File: config.mk
export PLATFORM = asap7
export DESIGN_NAME = axi_burst_bridge
export DESIGN_NICKNAME = d
export VERILOG_FILES = /design/src/rtl/axi_bridge_pkg.sv /design/src/rtl/axi_beat_counter.sv /design/src/rtl/axi_burst_bridge.sv
export SDC_FILE = /design/constraint.sdc
export NUM_CORES = 1
export LEC_CHECK = 0
export BUFFER_PORTS_ARGS = -buffer_cell BUFx4_ASAP7_75t_R
export CORE_UTILIZATION = 42
export CORNER = TC
export CTS_BUF_LIST = BUFx4_ASAP7_75t_R
export CTS_CLUSTER_DIAMETER = 50
export CTS_CLUSTER_SIZE = 30
export DETAILED_ROUTE_END_ITERATION = 10
export PLACE_DENSITY = 0.79
export SYNTH_ARGS = -nofsm -noshare
export SYNTH_HDL_FRONTEND = slang
export SYNTH_SLANG_ARGS = --single-unit
export TNS_END_PERCENT = 5
File: constraint.sdc
# times in ps, capacitances in fF
create_clock -name clk -period 220 [get_ports clk]
set_input_delay 33 -clock clk [delete_from_list [all_inputs] [get_ports clk]]
set_output_delay 33 -clock clk [all_outputs]
set_load 2 [all_outputs]
File: src/rtl/axi_bridge_pkg.sv
// Shared AXI4 channel payloads, burst encodings and FSM states for the burst bridge.
// Channel widths are fixed here; the bridge parameters must match them.
package axi_bridge_pkg;

    localparam int AXI_ADDR_W = 32;
    localparam int AXI_DATA_W = 32;
    localparam int AXI_ID_W   = 4;
    localparam int AXI_STRB_W = AXI_DATA_W / 8;

    localparam logic [1:0] BURST_FIXED = 2'b00;
    localparam logic [1:0] BURST_INCR  = 2'b01;

    typedef struct packed {
        logic [AXI_ID_W-1:0]   id;
        logic [AXI_ADDR_W-1:0] addr;
        logic [7:0]            len;
        logic [2:0]            size;
        logic [1:0]            burst;
    } axi_ar_t;

    typedef struct packed {
        logic [AXI_ID_W-1:0]   id;
        logic [AXI_ADDR_W-1:0] addr;
        logic [7:0]            len;
        logic [2:0]            size;
        logic [1:0]            burst;
    } axi_aw_t;

    typedef struct packed {
        logic [AXI_DATA_W-1:0] data;
        logic                  last;
        logic [1:0]            resp;
    } axi_r_t;

    typedef struct packed {
        logic [AXI_DATA_W-1:0] data;
        logic [AXI_STRB_W-1:0] strb;
        logic                  last;
    } axi_w_t;

    typedef enum logic [1:0] {
        R_IDLE,
        R_ADDR,
        R_DATA
    } rd_state_e;

    typedef enum logic [1:0] {
        W_IDLE,
        W_ADDR,
        W_DATA,
        W_RESP
    } wr_state_e;

endpackage

File: src/rtl/axi_beat_counter.sv
// Burst beat counter: cleared when a burst is accepted, bumped per data handshake.
// is_last flags the beat whose index equals the latched AXI len.
module axi_beat_counter (
    input  logic       clk,
    input  logic       rst,
    input  logic       clr,
    input  logic       inc,
    input  logic [7:0] len,
    output logic       is_last
);

    logic [7:0] cnt_q;
    logic [7:0] cnt_d;

    always_comb begin
        cnt_d = cnt_q;
        if (clr) begin
            cnt_d = 8'd0;
        end else if (inc) begin
            cnt_d = cnt_q + 8'd1;
        end
    end

    always_ff @(posedge clk) begin
        if (rst) begin
            cnt_q <= 8'd0;
        end else begin
            cnt_q <= cnt_d;
        end
    end

    assign is_last = (cnt_q == len);

endmodule

File: src/rtl/axi_burst_bridge.sv
// Cache refill / write-back burst bridge onto AXI4 with independent read and write FSMs.
// Define AXI_BRIDGE_RAW_CHECK_EN to hold off reads that hit the line of an in-flight write.
module axi_burst_bridge
    import axi_bridge_pkg::*;
#(
    parameter int ADDR_W     = AXI_ADDR_W,
    parameter int DATA_W     = AXI_DATA_W,
    parameter int ID_W       = AXI_ID_W,
    parameter int RD_ID      = 0,
    parameter int WR_ID      = 1,
    parameter int LINE_BYTES = 32,
    localparam int STRB_W    = DATA_W / 8
) (
    input  logic              clk,
    input  logic              rst,
    input  logic              rd_req,
    input  logic [ADDR_W-1:0] rd_addr,
    input  logic [7:0]        rd_len,
    input  logic [2:0]        rd_size,
    output logic              rd_addr_ok,
    output logic [DATA_W-1:0] rd_data,
    output logic              rd_valid,
    output logic              rd_last,
    input  logic              wr_req,
    input  logic [ADDR_W-1:0] wr_addr,
    input  logic [7:0]        wr_len,
    input  logic [2:0]        wr_size,
    output logic              wr_addr_ok,
    input  logic [DATA_W-1:0] wr_data,
    input  logic [STRB_W-1:0] wr_strb,
    input  logic              wr_valid,
    output logic              wr_ready,
    output logic              wr_done,
    output axi_ar_t           ar_o,
    output logic              arvalid,
    input  logic              arready,
    input  axi_r_t            r_i,
    input  logic              rvalid,
    output logic              rready,
    output axi_aw_t           aw_o,
    output logic              awvalid,
    input  logic              awready,
    output axi_w_t            w_o,
    output logic              wvalid,
    input  logic              wready,
    input  logic              bvalid,
    output logic              bready
);

    localparam int LINE_LSB = $clog2(LINE_BYTES);

    rd_state_e r_state_q, r_state_d;
    wr_state_e w_state_q, w_state_d;
    axi_ar_t   ar_q, ar_d;
    axi_aw_t   aw_q, aw_d;
    logic      wr_done_q, wr_done_d;
    logic      rd_clr, rd_inc, rd_is_last;
    logic      wr_clr, wr_inc, wr_is_last;
    logic      same_line, raw_hold;

    assign same_line = rd_addr[ADDR_W-1:LINE_LSB] == aw_q.addr[ADDR_W-1:LINE_LSB];

`ifdef AXI_BRIDGE_RAW_CHECK_EN
    // wr_done_q extends the hold so the read lands strictly after the done pulse
    assign raw_hold = ((w_state_q != W_IDLE) || wr_done_q) && same_line;
`else
    assign raw_hold = 1'b0;
`endif

    always_comb begin
        r_state_d  = r_state_q;
        ar_d       = ar_q;
        rd_addr_ok = 1'b0;
        rd_clr     = 1'b0;
        rd_inc     = 1'b0;
        unique case (r_state_q)
            R_IDLE: if (rd_req && !raw_hold) begin
                rd_addr_ok = 1'b1;
                rd_clr     = 1'b1;
                ar_d.id    = ID_W'(RD_ID);
                ar_d.addr  = rd_addr;
                ar_d.len   = rd_len;
                ar_d.size  = rd_size;
                ar_d.burst = BURST_INCR;
                r_state_d  = R_ADDR;
            end
            R_ADDR: if (arready) r_state_d = R_DATA;
            R_DATA: if (rvalid) begin
                rd_inc = 1'b1;
                if (rd_is_last) r_state_d = R_IDLE;
            end
            default: r_state_d = R_IDLE;
        endcase
    end

    always_comb begin
        w_state_d  = w_state_q;
        aw_d       = aw_q;
        wr_addr_ok = 1'b0;
        wr_done_d  = 1'b0;
        wr_clr     = 1'b0;
        wr_inc     = 1'b0;
        unique case (w_state_q)
            W_IDLE: if (wr_req) begin
                wr_addr_ok = 1'b1;
                wr_clr     = 1'b1;
                aw_d.id    = ID_W'(WR_ID);
                aw_d.addr  = wr_addr;
                aw_d.len   = wr_len;
                aw_d.size  = wr_size;
                aw_d.burst = BURST_INCR;
                w_state_d  = W_ADDR;
            end
            W_ADDR: if (awready) w_state_d = W_DATA;
            W_DATA: if (wr_valid && wready) begin
                wr_inc = 1'b1;
                if (wr_is_last) w_state_d = W_RESP;
            end
            W_RESP: if (bvalid) begin
                wr_done_d = 1'b1;
                w_state_d = W_IDLE;
            end
            default: w_state_d = W_IDLE;
        endcase
    end

    always_ff @(posedge clk) begin
        if (rst) begin
            r_state_q <= R_IDLE;
            w_state_q <= W_IDLE;
            ar_q      <= '0;
            aw_q      <= '0;
            wr_done_q <= 1'b0;
        end else begin
            r_state_q <= r_state_d;
            w_state_q <= w_state_d;
            ar_q      <= ar_d;
            aw_q      <= aw_d;
            wr_done_q <= wr_done_d;
        end
    end

    axi_beat_counter u_rd_cnt (
        .clk     (clk),
        .rst     (rst),
        .clr     (rd_clr),
        .inc     (rd_inc),
        .len     (ar_q.len),
        .is_last (rd_is_last)
    );

    axi_beat_counter u_wr_cnt (
        .clk     (clk),
        .rst     (rst),
        .clr     (wr_clr),
        .inc     (wr_inc),
        .len     (aw_q.len),
        .is_last (wr_is_last)
    );

    assign ar_o     = ar_q;
    assign arvalid  = (r_state_q == R_ADDR);
    assign rready   = (r_state_q == R_DATA);
    assign rd_valid = rready && rvalid;
    assign rd_data  = r_i.data;
    // Beat count, not r_i.last, ends the burst
    assign rd_last  = rd_valid && rd_is_last;

    assign aw_o     = aw_q;
    assign awvalid  = (w_state_q == W_ADDR);
    assign wvalid   = (w_state_q == W_DATA) && wr_valid;
    assign wr_ready = (w_state_q == W_DATA) && wready;
    assign w_o.data = wr_data;
    assign w_o.strb = wr_strb;
    assign w_o.last = wr_is_last;
    assign bready   = (w_state_q == W_RESP);
    assign wr_done  = wr_done_q;

    logic unused_sig;
    assign unused_sig = ^{same_line, r_i.last, r_i.resp};

endmodule
# Yosys cells after proc, flatten, opt, wreduce, memory -nomap -nowiden
# Cells that the tools add are included.
[word_totals]
wordCells = 66
reg_bits = 109
out_inout_bits = 178
[classes]
mux = 20
reduce_logical = 14
n_eq_ne = 16
add_sub_neg = 2
n_bitwise = 1
[op_table]
columns = ["cell", "count"]
rows = [
  ["$mux W2", 9],
  ["$add A8 B1 Y8 const B", 2],
  ["$eq A8 B8 Y1", 2],
  ["$ne A2 B2 Y1 const B", 5],
  ["$mux W1", 9],
  ["$ne A2 B1 Y1 const B", 4],
  ["$pmux W2 S4", 1],
  ["$eq A2 B2 Y1 const B", 3],
  ["$pmux W2 S3", 1],
  ["$reduce_or A2 Y1", 3],
  ["$logic_and A1 B1 Y1", 5],
  ["$reduce_and A5 Y1", 1],
  ["$eq A2 B1 Y1 const B", 2],
  ["$logic_not A2 Y1", 2],
  ["$reduce_and A2 Y1", 2],
  ["$reduce_and A4 Y1", 1],
  ["$not A1 Y1", 1],
]

# Depth between registers and ports, before layout
[logic_depth]
depth_word = 4
depth_mapped = 6
depth_no_buf = 5

# Cells and area by module
# A second synthesis with hierarchy kept.
[unflattened]
cells_unflattened = 586
hier_area_um2 = 74.008
[modules_own_cells]
columns = ["module", "n_inst", "cells_each", "area_per_inst_um2"]
rows = [
  ["axi_burst_bridge", 1, 498, 61.032],
  ["axi_beat_counter", 2, 44, 6.488],
]

# Worst setup path before layout
# Ideal clock, no wire load.
[synth_path]
path_type = "register -> register"
from = "register r_state_q[1]"
to = "register ar_q, in the netlist ar_o[9]"
setup_ps = 20.2
synth_period_minus_slack_ps = 231.8
arrival_ps = 211.7
path_slack_ps = -11.8
n_path_buf = 2
stages_incl_launch_ff = 7
path_cell_list = "DFFHQNx1 INVx2 OR3x1 BUFx6f INVx2 BUFx3 OA211x2"
[synth_between]
elab_chain_len = 2
[synth_rtl]
columns = ["item", "line", "text"]
rows = [
  ["from (decl)", "axi_burst_bridge.sv:52", "rd_state_e r_state_q, r_state_d;"],
  ["from (signal assigned)", "axi_burst_bridge.sv:135", "r_state_q <= r_state_d;"],
  ["$logic_not A2 Y1", "axi_burst_bridge.sv:76", "unique case (r_state_q)"],
  ["$reduce_and A2 Y1 (no line)", "--", ""],
  ["to (signal assigned)", "axi_burst_bridge.sv:137", "ar_q <= ar_d;"],
  ["to (decl)", "axi_burst_bridge.sv:54", "axi_ar_t ar_q, ar_d;"],
]
# No other way between the ends.
# A chain may end at the register's enable or synchronous reset.

# Worst setup path in the final report
[layout_path]
from = "register u_rd_cnt.cnt_q[5]"
to = "output port rd_last"
[layout_between]
elab_chain_len = 2
[layout_rtl]
columns = ["item", "line", "text"]
rows = [
  ["from (decl)", "axi_beat_counter.sv:12", "logic [7:0] cnt_q;"],
  ["from (signal assigned)", "axi_beat_counter.sv:28", "cnt_q <= cnt_d;"],
  ["$eq A8 B8 Y1", "axi_beat_counter.sv:32", "assign is_last = (cnt_q == len);"],
  ["$logic_and A1 B1 Y1", "axi_burst_bridge.sv:167", "assign rd_last = rd_valid && rd_is_last;"],
  ["to (decl)", "axi_burst_bridge.sv:23", "output logic rd_last,"],
]
# No other way between the ends.

==> key figures <==
Yosys
  • Synth warn: 1
  • Synth unique cells: 33
  • Synth top area share: 0.416
  • Register area share after synthesis: 0.416
  • Leading area contributor after synthesis: DFFHQNx1
  • Post-Syn Instances: 617
  • Synth Area per Inst: 0.124 µm²
  • Ranking of synthesized cells by area: DFFHQNx1, OA211x2, OR2x2
  • Yosys reg bits: ~110
  • Mapped Area: 76.4 µm²

GRT
  • GRT Total Usage: 0.0829
  • Congestion Overflow GR: 0
  • Largest net degree at the start of global routing: 45
  • Vias in the first global route: 5224
  • First-pass GRT wire length: around 2.6 mm

Clock network
  • H-tree Lvls: 3
  • CTS tree: built
  • Clock Tree Root: BUFx4
  • Clk buf depth: 2
  • Worst-Skew Late Latency: about 67 ps
  • Clk sinks: roughly 110
  • Clock-pin transition on the worst setup and hold timing paths: between 30 and 40 ps
  • Number of CTS-inserted buffers: 9

Routing
  • Drt wl/cell: approximately 1.9 µm
  • Vias per Instance: approximately 6.3
  • Initial DRC Count: 118
  • Vias: ~5500
  • Post-route antenna net violation count: 0
  • DRT Pass-1 Iters: 3
  • Remaining DRCs: 0
  • Drt total wl: between 1.5 and 2 mm

Status
  • Outcome: finished with violations
  • Failing checks: setup timing

Layout
  • Share of cells above drive strength 1: 0.643
  • Antenna Cells: 0
  • Finished Cell Area: ~100 µm²
  • FILL cells: 857
  • Area Growth Syn to Fin: 29.8%
  • Cell Count, Final, Fillers Out: ~900
  • Nets: 944

Timing
  • Final Hold Violating Endpoints: 0
  • Slew headroom: 0.789
  • Tcrit/Tclk final: 1.40
  • RSZ-0062 raised after global routing: true
  • Minimum clock period: about 310 ps
  • Slew @ Worst Pin: just under 70 ps
  • Max Clock Freq: between 3000 and 4000 MHz
  • Setup TNS: -1460 ps
  • Final setup violation count: 84
  • Final setup margin: -88.2 ps
  • Max Transition Viols Final: 0
  • Post-Route Skew: 4.92 ps

Worst setup path
  • CP top delay family: simple AND/OR/NAND/NOR gates
  • Critical path startpoint category: flip-flop
  • Crit path capture type: output port
  • Worst-path fanout max: 2
  • Req. time, crit path: between 150 and 200 ps
  • Buf+Inv Stages, Crit Path: 1
  • Max incr delay on CP: about 60 ps
  • Slowest-stage cell, CP: DFFHQNx1
  • Critical Path Stages: 5
  • Setup CP Type: flip-flop to output port
  • Worst path arrival time: around 280 ps
  • Critical-path cell list: XNOR2x2 -> OA211x2 -> AND4x1 -> AND5x1 -> BUFx4f
  • R2r worst-path depth: 7

Placed design
  • Detail Placement HPWL: roughly 1.3 mm
  • Dpl ws: -22.9 ps
  • Final GP Congestion: 0.574
  • Placed insts: approximately 850
  • Port bufs: between 150 and 200
  • Placed cell area: around 95 µm²

Floorplanning
  • I/O pin total: between 300 and 400
  • Die X: about 15 µm
  • CORE AREA: around 180 µm²
  • Die Y-Extent: around 15 µm
  • Rows: a little under 50
  • Die area: about 240 µm²
  • Initial Util: 0.429

Power and ir drop
  • Leakage power: approximately 100 nW
  • Pwr Total: approximately 0.0014 W
  • Maximum vdd drop: between 4000 and 5000 µV
  • PD cells: about 14000 nW/µm²

Worst hold path
  • Hold crit path type: input pin to flip-flop
  • WHS Path Cells: 4

Run
  • Max-cap violations: 0
==> worst paths after layout <==
path	from	to	slack, ps
setup / recovery	u_rd_cnt.cnt_q[5]	rd_last	-88
hold reg to reg	ar_o[0]	ar_o[0]	67
setup reg to reg	r_state_q[1]	ar_o[42]	-22
hold / removal	awready	w_state_q[1]	11
==> worst register-to-register path: stages, from the launching register on <==
cell and delay, ps:
DFFHQNx1 62, INVx2 12, OR3x1 31, BUFx6f 23, BUFx3 24, BUFx6f 23, OR2x2 30, OA211x2 35
==> cell type report <==
cell class / count / area [µm²] / area share
clock buffer: 11 / 1.12 / 0.0113
clock inverter: 5 / 0.437 / 0.00441
inverter: 113 / 5.19 / 0.0524
multi-input combinational: 285 / 31.4 / 0.317
sequential: 109 / 31.8 / 0.321
tap: 98 / 2.86 / 0.0288
tie: 9 / 0.394 / 0.00397
timing repair buffer: 249 / 25.8 / 0.261
timing repair inverter: 1 / 0.0875 / 0.000882
==> what timing repair did <==
item,CTS,global route
cloned,0,1
hold buffers,4,1
endpoints found under the hold margin,3,1
endpoints found under the setup margin,25,108
gates resized for setup,15,18
pin swaps,8,6
setup buffers,1,9
==> routing by layer <==
layer,up-vias,global-route usage,wire (µm),part of all wire
M1,2223,-,-,-
M2,2724,0.178,625,0.38
M3,391,0.138,654,0.40
M4,167,0.0670,281,0.17
M5,34,0.0267,86,0.052
M6,0,0.00473,3,0.0018
M7,-,0,0,0
==> cell families (layout without fill, tap and decap cells) <==
family / after synthesis / after routing / synth area share
buf+inv: 222 / 379 / 0.177
simple gates: 152 / 152 / 0.185
compound gates: 114 / 114 / 0.181
flops: 109 / 109 / 0.416
xor+xnor: 19 / 19 / 0.0399
other cells: 1 / 9 / 0.000573
==> cell usage after synthesis <==
master      n
XNOR2x2    18
OA21x2      7
NOR2x1      4
INVx1     108
OR4x1       4
BUFx4f      1
NOR3x1      1
AO31x2      3
AO22x1      3
OR2x2      91
NAND2x1     4
INVx2       5
OR5x1       3
BUFx2      96
BUFx6f      6
AND2x2     11
AO21x1      6
BUFx3       6
AND5x1      4
OA31x2      3
AOI21x1     2
AO222x2     1
DFFHQNx1  109
AND5x2      1
AO221x1     1
XOR2x2      1
AND4x1      3
TIELOx1     1
NAND3x2     1
NAND3x1     1
AND3x1     16
OA211x2    88
OR3x1       8
==> stage by stage <==
stage | util | hold WS (ps)
2_1_floorplan | - | 27.7
3_3_place_gp | 0.536 | 56.7
3_5_place_dp | 0.536 | 57.1
4_1_cts | 0.550 | 0.492
5_1_grt | 0.557 | 6.40
6_report | 0.557 | 10.9
==> report_power, final <==
part | internal [W] | switching, W | total (W)
sequential | 0.000653 | 0.0000197 | 0.000672
combinational | 0.000254 | 0.000169 | 0.000423
clock | 0.000102 | 0.000200 | 0.000302
total | 0.00101 | 0.000389 | 0.00140
==> cell usage in the layout, fill, tap and decap left out, types with 5 or more instances in the layout <==
master    netlist  routed
AND2x2         11      10
INVx1         108     105
DFFHQNx1      109     108
AND3x1         16      15
BUFx2          96       5
AO21x1          6       6
XNOR2x2        18      18
BUFx4           0     198
BUFx3           6      32
OA211x2        88      88
TIELOx1         1       9
INVx3           0       5
OA21x2          7       7
BUFx6f          6      23
OR3x1           8       8
OR2x2          91      91
==> sequential cells by signal, summed over array words and instances, names as in the netlist <==
| signal | flops |
|---|---|
| r_state_q | 2 |
| ar_o | 44 |
| w_state_q | 2 |
| u_rd_cnt.cnt_q | 8 |
| wr_done | 1 |
| aw_o | 44 |
| u_wr_cnt.cnt_q | 8 |
Power figures use the tool's default switching activity.
